<file path="src/rtl/pixel_alu_unit_if.sv">
// pixel_alu_unit_if: instruction stream, pixel inputs and colour output of one ALU lane.
interface pixel_alu_unit_if #(
  parameter int INSTRUCTION_WIDTH = 46,
  parameter int DATA_WIDTH        = 32,
  parameter int OUTPUT_WIDTH      = 12
);
  logic [INSTRUCTION_WIDTH-1:0] instruction;
  logic [DATA_WIDTH-1:0]        x_coord;
  logic [DATA_WIDTH-1:0]        y_coord;
  logic [DATA_WIDTH-1:0]        f_number;
  logic [OUTPUT_WIDTH-1:0]      output_value;
  modport master (output instruction, x_coord, y_coord, f_number, input output_value);
  modport slave  (input instruction, x_coord, y_coord, f_number, output output_value);
endinterface

</file>
<file path="src/rtl/pixel_alu_unit.sv">
// pixel_alu_unit: single-issue per-pixel ALU with five private registers and a registered colour output.
module pixel_alu_unit #(
  parameter int INSTRUCTION_WIDTH = 46,
  parameter int DATA_WIDTH        = 32,
  parameter int OUTPUT_WIDTH      = 12
) (
  input logic             clk,
  input logic             reset_n,
  pixel_alu_unit_if.slave bus
);
  logic [INSTRUCTION_WIDTH-1:0] ins;
  logic [3:0]                   op;
  logic [2:0]                   dest, sel_a, sel_b;
  logic                         use_imm, wr;
  logic [DATA_WIDTH-1:0]        imm, a, b, res;
  logic [4:0]                   sh;
  logic [DATA_WIDTH-1:0]        opnd [8];
  logic [DATA_WIDTH-1:0]        regs_q [5];
  logic [OUTPUT_WIDTH-1:0]      out_q;
  assign ins = bus.instruction;
  assign {op, dest, sel_a, sel_b, use_imm, imm} = ins;
  always_comb begin
    for (int k = 0; k < 5; k++) opnd[k] = regs_q[k];
    opnd[5] = bus.x_coord;
    opnd[6] = bus.y_coord;
    opnd[7] = bus.f_number;
  end
  assign a  = opnd[sel_a];
  assign b  = use_imm ? imm : opnd[sel_b];
  assign sh = b[4:0];
  // opcodes 0 and 15 never write, so zeroed instruction memory is inert
  assign wr = (op != 4'd0) && (op != 4'd15);
  always_comb begin
    res = '0;
    case (op)
      4'd1:  res = a + b;
      4'd2:  res = a - b;
      4'd3:  res = a & b;
      4'd4:  res = a | b;
      4'd5:  res = a ^ b;
      4'd6:  res = a << sh;
      4'd7:  res = a >> sh;
      4'd8:  res = $signed(a) >>> sh;
      4'd9:  res = a * b;
      4'd10: res = b;
      4'd11: res = DATA_WIDTH'($signed(a) < $signed(b));
      4'd12: res = DATA_WIDTH'(a == b);
      4'd13: res = ($signed(a) < $signed(b)) ? a : b;
      4'd14: res = ($signed(a) < $signed(b)) ? b : a;
      default: res = '0;
    endcase
  end
  // dest 5/6 name read-only inputs, so writes there fall through untouched
  always_ff @(posedge clk or negedge reset_n) begin
    if (!reset_n) begin
      for (int k = 0; k < 5; k++) regs_q[k] <= '0;
      out_q <= '0;
    end else begin
      for (int k = 0; k < 5; k++) if (wr && dest == 3'(k)) regs_q[k] <= res;
      if (wr && dest == 3'd7) out_q <= res[OUTPUT_WIDTH-1:0];
    end
  end
  assign bus.output_value = out_q;
endmodule

</file>
<file path="src/flat_wrapper.sv">
// flat-port wrapper written by rule: the top's interface ports become plain ports
module pixel_alu_unit_flat 
#(
  parameter int INSTRUCTION_WIDTH = 46,
  parameter int DATA_WIDTH        = 32,
  parameter int OUTPUT_WIDTH      = 12
)
  (clk, reset_n, bus_instruction, bus_x_coord, bus_y_coord, bus_f_number, bus_output_value);
  pixel_alu_unit_if #(.INSTRUCTION_WIDTH(INSTRUCTION_WIDTH), .DATA_WIDTH(DATA_WIDTH), .OUTPUT_WIDTH(OUTPUT_WIDTH)) bus_i ();
  input logic clk;
  input logic reset_n;
  input wire logic [$bits(bus_i.instruction)-1:0] bus_instruction;
  input wire logic [$bits(bus_i.x_coord)-1:0] bus_x_coord;
  input wire logic [$bits(bus_i.y_coord)-1:0] bus_y_coord;
  input wire logic [$bits(bus_i.f_number)-1:0] bus_f_number;
  output wire logic [$bits(bus_i.output_value)-1:0] bus_output_value;
  assign bus_i.instruction = bus_instruction;
  assign bus_i.x_coord = bus_x_coord;
  assign bus_i.y_coord = bus_y_coord;
  assign bus_i.f_number = bus_f_number;
  assign bus_output_value = bus_i.output_value;
  pixel_alu_unit #(.INSTRUCTION_WIDTH(INSTRUCTION_WIDTH), .DATA_WIDTH(DATA_WIDTH), .OUTPUT_WIDTH(OUTPUT_WIDTH)) u_core (.clk(clk), .reset_n(reset_n), .bus(bus_i));
endmodule
</file>
<file path="config.mk">
export PLATFORM = ihp-sg13g2
export DESIGN_NAME = pixel_alu_unit_flat
export DESIGN_NICKNAME = d
export VERILOG_FILES = /design/src/rtl/pixel_alu_unit_if.sv /design/src/rtl/pixel_alu_unit.sv /design/src/flat_wrapper.sv
export SDC_FILE = /design/constraint.sdc
export NUM_CORES = 2
export LEC_CHECK = 0
export ABC_AREA = 1
export BUFFER_PORTS_ARGS = -buffer_cell sg13g2_buf_2
export CORE_MARGIN = 20
export CORE_UTILIZATION = 55
export CTS_CLUSTER_DIAMETER = 200
export DETAILED_ROUTE_END_ITERATION = 8
export PLACE_DENSITY_LB_ADDON = 0.12
export SKIP_LAST_GASP = 1
export SYNTH_ARGS = -nofsm -noshare
export SYNTH_HDL_FRONTEND = slang
export SYNTH_SLANG_ARGS = --single-unit
</file>
<file path="constraint.sdc">
create_clock -name clk -period 5.9 [get_ports clk]
set_input_delay 0.59 -clock clk [delete_from_list [all_inputs] [get_ports clk]]
set_output_delay 0.59 -clock clk [all_outputs]
set_load 0.01 [all_outputs]
</file>
<file path="ihp-sg13g2_excerpts/config.mk">
# From ihp-sg13g2/config.mk (excerpt)
# The design's config.mk overrides what is set with ?=.
export DONT_USE_CELLS += \
sg13g2_lgcp_1 \
sg13g2_sighold \
sg13g2_slgcp_1 \
sg13g2_dfrbp_2
export MIN_ROUTING_LAYER    ?= Metal2
export MAX_ROUTING_LAYER    ?= Metal5
</file>
<file path="ihp-sg13g2_excerpts/tech.lef">
# From ihp-sg13g2/lef/sg13g2_tech.lef (excerpt)
LAYER Metal2
  TYPE ROUTING ;
  DIRECTION VERTICAL ;
  PITCH 0.48 ;
  WIDTH 0.20 ;
END Metal2
LAYER Metal3
  TYPE ROUTING ;
  DIRECTION HORIZONTAL ;
  PITCH 0.42 ;
  WIDTH 0.20 ;
END Metal3
LAYER Metal4
  TYPE ROUTING ;
  DIRECTION VERTICAL ;
  PITCH 0.48 ;
  WIDTH 0.20 ;
END Metal4
LAYER Metal5
  TYPE ROUTING ;
  DIRECTION HORIZONTAL ;
  PITCH 0.42 ;
  WIDTH 0.20 ;
END Metal5
# From ihp-sg13g2/lef/sg13g2_stdcell.lef (excerpt)
SITE CoreSite
  CLASS CORE ;
  SIZE 0.48 BY 3.78 ;
END CoreSite
</file>
<file path="ihp-sg13g2_excerpts/setRC.tcl">
# From ihp-sg13g2/setRC.tcl (excerpt)
# Resistance in kohm and capacitance in pF, per um of wire. Final timing uses extracted values instead.
set_layer_rc -layer Metal2 -resistance 2.53519E-03 -capacitance 1.69121E-04
set_layer_rc -layer Metal3 -resistance 1.54329E-03 -capacitance 1.82832E-04
set_layer_rc -layer Metal4 -resistance 6.31424E-04 -capacitance 1.66454E-04
set_layer_rc -layer Metal5 -resistance 6.84051E-04 -capacitance 8.57431E-05
set_wire_rc -signal -resistance 2.07259E-03 -capacitance 1.73072E-04
set_wire_rc -clock -resistance 2.48603E-03 -capacitance 1.44812E-04
</file>
<file path="ihp-sg13g2_excerpts/cells.lib">
/* Excerpt of the cell library that the flow read, with its values unchanged. Cells: for some kinds
   of gate, the type with the most instances after synthesis. It also covers part of the worst setup
   path after synthesis. Some of that path's arcs have their delay table, in full. Where several
   tables fit an arc's edges, the slowest sets its delay; tables that set no delay on this path are
   left out. Everything else is left out. */
/* ihp-sg13g2/lib/sg13g2_stdcell_typ_1p20V_25C.lib */
library (sg13g2_stdcell_typ_1p20V_25C) {
  delay_model : table_lookup;
  capacitive_load_unit (1,pf);
  leakage_power_unit : "1pW";
  time_unit : "1ns";
  voltage_unit : "1V";
  input_threshold_pct_fall : 50;
  input_threshold_pct_rise : 50;
  nom_temperature : 25;
  nom_voltage : 1.2;
  output_threshold_pct_fall : 50;
  output_threshold_pct_rise : 50;
  slew_lower_threshold_pct_fall : 20;
  slew_lower_threshold_pct_rise : 20;
  slew_upper_threshold_pct_fall : 80;
  slew_upper_threshold_pct_rise : 80;
  operating_conditions (sg13g2_stdcell_typ_1p20V_25C) {
    process : 1;
    temperature : 25;
    voltage : 1.2;
  }
  lu_table_template (TIMING_DELAY_7x7ds1) {
    variable_1 : input_net_transition;
    variable_2 : total_output_net_capacitance;
  }
  cell (sg13g2_a21oi_1) {
    area : 9.072;
    cell_leakage_power : 114.477;
    pin (Y) {
      direction : "output";
      function : "!((A1*A2)+B1)";
      max_capacitance : 0.3;
    }
    pin (A1) {
      direction : "input";
      capacitance : 0.00301392;
    }
    pin (A2) {
      direction : "input";
      capacitance : 0.00304949;
    }
    pin (B1) {
      direction : "input";
      capacitance : 0.00287829;
    }
  }
  cell (sg13g2_nand2_1) {
    area : 7.2576;
    cell_leakage_power : 81.2456;
    pin (Y) {
      direction : "output";
      function : "!(A*B)";
      max_capacitance : 0.3;
    }
    pin (A) {
      direction : "input";
      capacitance : 0.00288593;
    }
    pin (B) {
      direction : "input";
      capacitance : 0.00297812;
    }
  }
  cell (sg13g2_nor2_1) {
    area : 7.2576;
    cell_leakage_power : 82.9235;
    pin (Y) {
      direction : "output";
      function : "!(A+B)";
      max_capacitance : 0.3;
    }
    pin (A) {
      direction : "input";
      capacitance : 0.00304068;
    }
    pin (B) {
      direction : "input";
      capacitance : 0.00291906;
    }
  }
  cell (sg13g2_or2_1) {
    area : 9.072;
    pin (X) {
      direction : "output";
      function : "(A+B)";
      max_capacitance : 0.3;
      timing () {
        related_pin : "B";
        timing_sense : positive_unate;
        timing_type : combinational;
        cell_rise (TIMING_DELAY_7x7ds1) {
          index_1 ("0.0186, 0.0966, 0.174, 0.3294, 0.6408, 1.263, 2.5074");
          index_2 ("0.001, 0.0234, 0.039, 0.0648, 0.108, 0.18, 0.3");
          values ( \
            "0.0521907, 0.117816, 0.161141, 0.232647, 0.352077, 0.551049, 0.882594", \
            "0.0863646, 0.152687, 0.196159, 0.267878, 0.387377, 0.586647, 0.917926", \
            "0.107793, 0.174958, 0.218268, 0.289655, 0.40913, 0.608383, 0.940146", \
            "0.137422, 0.208057, 0.251153, 0.322367, 0.44155, 0.640166, 0.97187", \
            "0.17784, 0.256269, 0.299015, 0.369789, 0.488455, 0.687615, 1.01918", \
            "0.228646, 0.320902, 0.363674, 0.434384, 0.553135, 0.751489, 1.08225", \
            "0.29044, 0.405485, 0.452266, 0.524548, 0.644337, 0.84397, 1.17449" \
          );
        }
      }
    }
    pin (A) {
      direction : "input";
      capacitance : 0.00246875;
    }
    pin (B) {
      direction : "input";
      capacitance : 0.00229712;
    }
  }
  cell (sg13g2_xor2_1) {
    area : 14.5152;
    pin (X) {
      direction : "output";
      function : "(A^B)";
      max_capacitance : 0.3;
      timing () {
        related_pin : "A";
        timing_sense : positive_unate;
        timing_type : combinational;
        when : "!B";
        cell_rise (TIMING_DELAY_7x7ds1) {
          index_1 ("0.0186, 0.0966, 0.174, 0.3294, 0.6408, 1.263, 2.5074");
          index_2 ("0.001, 0.0234, 0.039, 0.0648, 0.108, 0.18, 0.3");
          values ( \
            "0.0718354, 0.20564, 0.296091, 0.445045, 0.694123, 1.10901, 1.8009", \
            "0.108702, 0.241829, 0.332504, 0.481608, 0.731002, 1.14627, 1.83807", \
            "0.133612, 0.266107, 0.356604, 0.505868, 0.755481, 1.17018, 1.86198", \
            "0.170334, 0.302101, 0.392365, 0.541445, 0.790967, 1.2063, 1.8977", \
            "0.222817, 0.356297, 0.446345, 0.594935, 0.844276, 1.25952, 1.95092", \
            "0.293503, 0.432867, 0.521934, 0.669898, 0.91868, 1.33356, 2.0253", \
            "0.387629, 0.541088, 0.629822, 0.776436, 1.02483, 1.43892, 2.13028" \
          );
        }
      }
    }
    pin (A) {
      direction : "input";
      capacitance : 0.00574527;
    }
    pin (B) {
      direction : "input";
      capacitance : 0.00513561;
    }
  }
}
</file>
; Yosys cells after proc, flatten, opt, wreduce, memory -nomap -nowiden
; Cells that the tools add are included.
[word_totals]
in_bits = 144
output_inout_bits = 12
elab_cells = 60
reg_bits = 172
[op_classes]
add_sub_neg = 2
n_eq_ne = 21
order_cmp = 3
n_reduce_logical = 9
mul = 1
shift = 3
bitwise_logic = 5
muxes = 10
[ops]
columns = cell, count
row1 = 32-bit one-hot mux with 14 select lines, 1
row2 = 32-bit two-way mux, 7
row3 = 32-bit binary-select mux with 3-bit select, 2
row4 = 32-bit adder, 1
row5 = 32-bit bitwise AND, 1
row6 = 32-bit == test, 1
row7 = 32-bit less-than comparator, 1
row8 = 32-bit by 32-bit multiplier with 32-bit output, 1
row9 = 32-bit bitwise OR, 1
row10 = 32-bit by 5-bit << shifter with 32-bit output, 1
row11 = 32-bit by 5-bit right shift with 32-bit output, 1
row12 = 32-bit by 5-bit >>> shifter with 32-bit output, 1
row13 = 32-bit subtractor, 1
row14 = 32-bit XOR, 1
row15 = 4-bit == test (second input constant), 7
row16 = 4-bit by 3-bit == test with 1-bit output (second input constant), 4
row17 = 4-bit by 2-bit == test with 1-bit output (second input constant), 2
row18 = 4-bit >= comparator (second input constant), 2
row19 = 3-bit NOT with 4-bit output, 2
row20 = 1-bit logical AND, 7
row21 = 3-bit by 2-bit == test with 1-bit output (second input constant), 2
row22 = 3-bit == test (second input constant), 2
row23 = 4-bit by 1-bit == test with 1-bit output (second input constant), 1
row24 = 4-bit inequality test (second input constant), 1
row25 = other kinds (3), 3

; Depth between registers and ports, before layout
[logic_depth]
ltp_word = 8
depth_mapped = 67
depth_no_buf = 63

; Least setup slack after synthesis
; OpenSTA, ideal clock, no wires.
[synth_path]
path_kind = input to register
startpoint = in bus_instruction[35]
endpoint = reg u_core.regs_q (netlist bit u_core.opnd[127])
setup_time_ns = 0.118
path_slack_ns = 0.998
path_stages = 49
t_required_ns = 5.782
arrival_time_ns = 4.784
n_path_buf = 14
path_cell_list = buf_16 > inv_8 > buf_16 > buf_16 > buf_16 > buf_8 > buf_8 > buf_8 > buf_8 > buf_8 > buf_8 > buf_8 > buf_4 > o21ai_1 > nand3_1 > nand3_1 > nand2_1 > buf_2 > [13 not listed] > xor2_1 > xor2_1 > xor2_1 > xor2_1 > xor2_1 > xor2_1 > xor2_1 > xor2_1 > or2_1 > buf_2 > nor2b_1 > nand2_2 > nand2_1 > nand2_2 > nand3_1 > nand2_2 > nand2_2 > nand2_2
[synth_via]
elab_chain_cells = 8
elab_cells_between_ends = 18
cone_classes = add/sub (2) / mul (1) / order compare (1) / shift (3) / mux (7) / bitwise (4)
[synth_lines]
columns = item, line
row1 = "start, declared", flat_wrapper.sv:12  ; input wire logic [$bits(bus_i.instruction)-1:0] bus_instruction;
row2 = 3-bit NOT with 4-bit output (implied by the code) *, pixel_alu_unit.sv:29  ; assign b = use_imm ? imm : opnd[sel_b];
row3 = 32-bit binary-select mux with 3-bit select *, pixel_alu_unit.sv:29
row4 = 32-bit two-way mux (implied by the code) * (2 in a row), pixel_alu_unit.sv:29
row5 = 32-bit two-way mux *, pixel_alu_unit.sv:29
row6 = "parallel branches: the longest is 2 deep, another holds 32-bit by 32-bit multiplier with 32-bit output", --
row7 = 32-bit one-hot mux with 14 select lines *, pixel_alu_unit.sv:35  ; case (op)
row8 = "end, declared", pixel_alu_unit.sv:18  ; logic [DATA_WIDTH-1:0] regs_q [5];
; Mark *: on every way between the ends. The select of a mux whose other input is x is not followed.
; A chain may end at the register's enable or synchronous reset.

; Worst setup path in the final report
[layout_path]
startpoint = in bus_instruction[38]
endpoint = reg u_core.regs_q (netlist bit u_core.opnd[186])
[layout_via]
elab_chain_cells = 7
elab_cells_between_ends = 17
cone_classes = add/sub (2) / mul (1) / order compare (1) / shift (3) / mux (6) / bitwise (4)
[layout_lines]
columns = item, line
row1 = 3-bit NOT with 4-bit output (implied by the code) *, pixel_alu_unit.sv:28  ; assign a = opnd[sel_a];
row2 = 32-bit binary-select mux with 3-bit select *, pixel_alu_unit.sv:28
row3 = 32-bit two-way mux (implied by the code) * (2 in a row), pixel_alu_unit.sv:28
row4 = "parallel branches: the longest is 2 deep, another holds 32-bit by 32-bit multiplier with 32-bit output", --
row5 = 32-bit one-hot mux with 14 select lines *, pixel_alu_unit.sv:35
; Marked as above.

; Use of the excerpt's cells after synthesis
[synth_cells_by_type]
columns = lib_cell, count, total_area_um2
row1 = nand2_1, 1186, 8607.5
row2 = nor2_1, 741, 5377.9
row3 = a21oi_1, 653, 5924.0
row4 = xor2_1, 483, 7010.8
row5 = or2_1, 7, 63.5
row6 = other types (32), 3478, 42818.7
row7 = all cells, 6548, 69802.5

; Worst setup path after synthesis, arc by arc
; OpenSTA, ideal clock, no wires.
[synth_path_start]
path_kind = input to register
input_arrival_ns = 0.5900
[synth_arcs]
columns = lib_cell, pins, edge_in_out, input_transition_ns, fanout, load_cap_pF, arc_delay_ns
row1 = buf_16, A -> X, rise -> rise, 0.0000, 5, 0.0692, 0.0605
row2 = inv_8, A -> Y, rise -> fall, 0.0303, 1, 0.0168, 0.0234
row3 = buf_16, A -> X, fall -> fall, 0.0149, 9, 0.0542, 0.0708
row4 = buf_16, A -> X, fall -> fall, 0.0259, 10, 0.0472, 0.0748
row5 = buf_16, A -> X, fall -> fall, 0.0250, 10, 0.0380, 0.0728
row6 = buf_8, A -> X, fall -> fall, 0.0233, 10, 0.0361, 0.0776
row7 = buf_8, A -> X, fall -> fall, 0.0291, 10, 0.0352, 0.0802
row8 = buf_8, A -> X, fall -> fall, 0.0290, 10, 0.0372, 0.0808
row9 = buf_8, A -> X, fall -> fall, 0.0297, 10, 0.0367, 0.0809
row10 = buf_8, A -> X, fall -> fall, 0.0296, 10, 0.0366, 0.0808
row11 = buf_8, A -> X, fall -> fall, 0.0295, 10, 0.0368, 0.0809
row12 = buf_8, A -> X, fall -> fall, 0.0296, 10, 0.0313, 0.0790
row13 = [25 not listed], --, --, --, --, --, --
row14 = xor2_1, A -> X, rise -> rise, 0.0987, 2, 0.0079, 0.1505
row15 = xor2_1, B -> X, rise -> rise, 0.0975, 2, 0.0080, 0.1474
row16 = or2_1, B -> X, rise -> rise, 0.1006, 1, 0.0027, 0.0924
row17 = buf_2, A -> X, rise -> rise, 0.0247, 3, 0.0083, 0.0702
row18 = nor2b_1, B_N -> Y, rise -> rise, 0.0294, 1, 0.0060, 0.1056
row19 = nand2_2, B -> Y, rise -> fall, 0.0746, 3, 0.0086, 0.0686
row20 = nand2_1, A -> Y, fall -> rise, 0.0430, 1, 0.0057, 0.0441
row21 = nand2_2, A -> Y, rise -> fall, 0.0429, 1, 0.0028, 0.0386
row22 = nand3_1, A -> Y, fall -> rise, 0.0262, 1, 0.0057, 0.0416
row23 = nand2_2, A -> Y, rise -> fall, 0.0462, 5, 0.0275, 0.0976
row24 = nand2_2, A -> Y, fall -> rise, 0.0947, 1, 0.0057, 0.0477
row25 = nand2_2, A -> Y, rise -> fall, 0.0369, 1, 0.0014, 0.0337
[synth_path_end]
arrival_time_ns = 4.7838
t_required_ns = 5.7818
path_slack_ns = 0.9981

==> results by group <==
Route
  • Wire length on Metal2: approximately 92,000 um
  • Number of vias per cell: around 6.4
  • Post-route antenna net violation count: 0
  • DRT iter0 DRCs: roughly 3,700
  • Initial DRT Pass Iterations: 5
  • Amount of wire on Metal3 after detailed routing: around 95,000 um
  • Length of routed Metal4 wiring: roughly 20,000 um
  • DRC violations left: 0
  • Total routed wirelength: 209,400 um
  • Average wire per cell in the routed design: 29.38 um
  • Vias: between 40,000 and 50,000

STA
  • Worst slew margin relative to its limit: between 70% and 80%
  • Slew at the pin with the worst max-slew slack: 608.7 ps
  • Final hold violations: 0
  • Period Utilization, post-route: 95.44%
  • Total setup violations reported at the end of the flow: 0
  • Pins over their fanout limit: 1
  • Min cycle time layout: about 5600 ps
  • Maximum frequency from static timing analysis: approximately 180 MHz
  • Final-report max-slew violation count: 0
  • Worst setup skew after layout: approximately 13 ps

Clock tree
  • H-tree depth: 5
  • Number of hold-repair buffers added at the cts stage: 0
  • Number of buffers created by CTS: between 40 and 50
  • Clock tree sinks: 172
  • Clock latency of the later-clocked register in the worst-skew pair: 300 ps
  • Buffer levels on the longest clock path: 3
  • Cell at the root of the clock tree: sg13g2_buf_16
  • TritonCTS clock tree: built
  • Register clock-pin slew on the reported worst setup and hold paths: ~20 ps

Yosys
  • Cells taking the most area after synthesis: sg13g2_nand2_1 12%, sg13g2_dfrbpq_1 12%, sg13g2_xor2_1 10%, sg13g2_a21oi_1 8.5%, sg13g2_xnor2_1 7.8%
  • Average footprint of a synthesized cell: around 11 um^2
  • Synth Register Bits: around 170
  • Area leader, netlist: sg13g2_nand2_1
  • Leading cell type by number of instances after synthesis: sg13g2_nand2_1
  • Post-synthesis net count: 6,692
  • Netlist area before placement: around 70,000 um^2
  • Cell count after synthesis: about 6,500
  • Distinct cells, synth: 37
  • Fraction of the yosys area taken by sequential cells: 12.07%
  • Synth warn: 1
  • Primary flip-flop cell chosen by synthesis mapping: sg13g2_dfrbpq_1
  • Area share of the leading cell type in the synthesized netlist: around an eighth
  • Top cells by count, synth: 1,186 x sg13g2_nand2_1, 741 x sg13g2_nor2_1, 653 x sg13g2_a21oi_1, 573 x sg13g2_o21ai_1, 550 x sg13g2_inv_1

Run status
  • Status: complete, but fails checks
  • Violated checks: max-fanout violations

Finish
  • Number of fill cells: about 7,700
  • Ant diodes: 0
  • Number of nets in the final layout: 7,261
  • Area taken by flip-flops and latches: 8426 um^2
  • Footprint of the multi-input gates: between 50,000 and 60,000 um^2
  • Area growth from synthesis to layout: 6.641%
  • Fraction of final layout cells sized beyond drive strength 1: under 10%
  • Final design area excluding fillers: ~74,000 um^2

Worst hold path
  • Min-Delay Path Class: reg2reg

Global route
  • Largest net degree at the start of global routing: 17
  • Number of global-route vias before repair: ~42,000
  • Global Route Usage Sum: 16.59%
  • First-pass GRT wire length: approximately 300,000 um
  • Final global-route overflow total: 0
  • Initial antenna violation count: 0

Floorplanning
  • Core Box Area: approximately 130,000 um^2
  • Initial standard-cell utilization of the core: 55.83%
  • Number of well taps: 0
  • Die outline height: 396.3 um
  • Floorplan die width: 396.3 um
  • Top Ports: ~160
  • Total die area: roughly 160,000 um^2
  • Number of placement rows: 93

Setup path
  • Data arrival time of the critical path: about 5800 ps
  • Crit path largest cell delay: roughly 300 ps
  • Crit-path slowest cell: sg13g2_nand4_1
  • Worst Path Max Fanout: 8
  • Type of the worst setup path: in2reg
  • Type of element capturing the critical path: register
  • Critical path required time: 6070 ps
  • Startpoint type of the worst setup path: input port

Job
  • Maxcap violations: 0

Placement
  • Input/output buffers: ~160
  • HPWL after DPL: 177,100 um
  • Dpl cell area: 71,060 um^2
  • GPL Wtd Cong: 0.6675
## stage by stage
stage	setup TNS, ps	utilization [%]	setup slack, ps	hold slack (ps)	std cells
finish	0	59.54	268.9	292.9	7127
global route	-1502	59.54	-93.47	301.3	7127
CTS	0	58.66	128.8	290.7	7041
detailed placement	-4587	56.83	-194.7	289.1	6980
global placement	-792.2	56.83	-124.2	282.9	6980
floorplan	0	-	998.1	271.4	6548
## critical path: cells and delay by family
kind	cells	cell delay [ps]
simple gates	21	1750
mux	1	120
xor+xnor	12	1870
buf+inv	9	1030
compound gates	3	440
## final timing paths
| kind | from | end | slack [ps] | depth (start not counted) |
|---|---|---|---|---|
| worst min-delay path | u_core.opnd[103] | u_core.opnd[103] | 290 | 2 |
| worst max register to register | u_core.opnd[197] | u_core.opnd[180] | 670 | 44 |
| worst max-delay path | bus_instruction[38] | u_core.opnd[186] | 270 | 46 |
| max in group asynchronous | reset_n | u_core.opnd[134] | 3770 | 7 |
| min in group asynchronous | reset_n | u_core.opnd[249] | 510 | 1 |
| worst min register to register | u_core.opnd[103] | u_core.opnd[103] | 290 | 2 |
## kinds of logic after synthesis
logic type | count (synthesis) | synth area share [%]
AND/OR/NAND/NOR | 2917 | 33.63
AO/OA/AOI/OAI | 1497 | 20.80
multiplexers | 70 | 1.820
buffers and inverters | 1033 | 13.82
flip-flops | 172 | 12.07
XOR/XNOR | 859 | 17.86
## layout by cell type (no fill, tap or decap), types with 49 or more instances in the layout
cell type,instances
sg13g2_xor2_1,483
sg13g2_nand2_2,159
sg13g2_inv_1,561
sg13g2_nand2b_1,124
sg13g2_a21oi_1,646
sg13g2_nand3_1,399
sg13g2_dfrbpq_1,172
sg13g2_o21ai_1,573
sg13g2_nor2_1,737
sg13g2_buf_2,272
sg13g2_buf_1,594
sg13g2_nand2_1,1167
sg13g2_and2_1,83
sg13g2_nor2b_1,109
sg13g2_buf_16,49
sg13g2_a21o_1,140
sg13g2_a22oi_1,78
sg13g2_mux2_1,70
sg13g2_xnor2_1,376
## repair_timing
action	in CTS	in global routing
gates resized for setup	0	106
hold endpoints to repair	0	0
setup endpoints to repair	0	136
setup buffers	0	87
## registers in the layout (all words and copies together) (netlist names)
name	count
u_core.opnd	160
u_core.bus.output_value	12
## metal layers
metal	vias to the layer above	GRT usage, %	share of wire [%]
Metal5	-	0.5427	1.2
Metal3	2525	27.50	45
Metal1	22330	-	-
Metal2	20810	38.23	44
Metal4	178	1.135	9.8
## cell type report
| class | instances | area share, % |
|---|---|---|
| multi-input cells | 5343 | 69.69 |
| clock buffers | 49 | 2.986 |
| clock inverters | 12 | 0.08774 |
| repair buffers | 948 | 11.16 |
| flip-flops and latches | 172 | 11.32 |
| inverters | 603 | 4.760 |
Power is not shown: default switching activity piles up to over one toggle a cycle in this logic, so the estimate is an artifact.
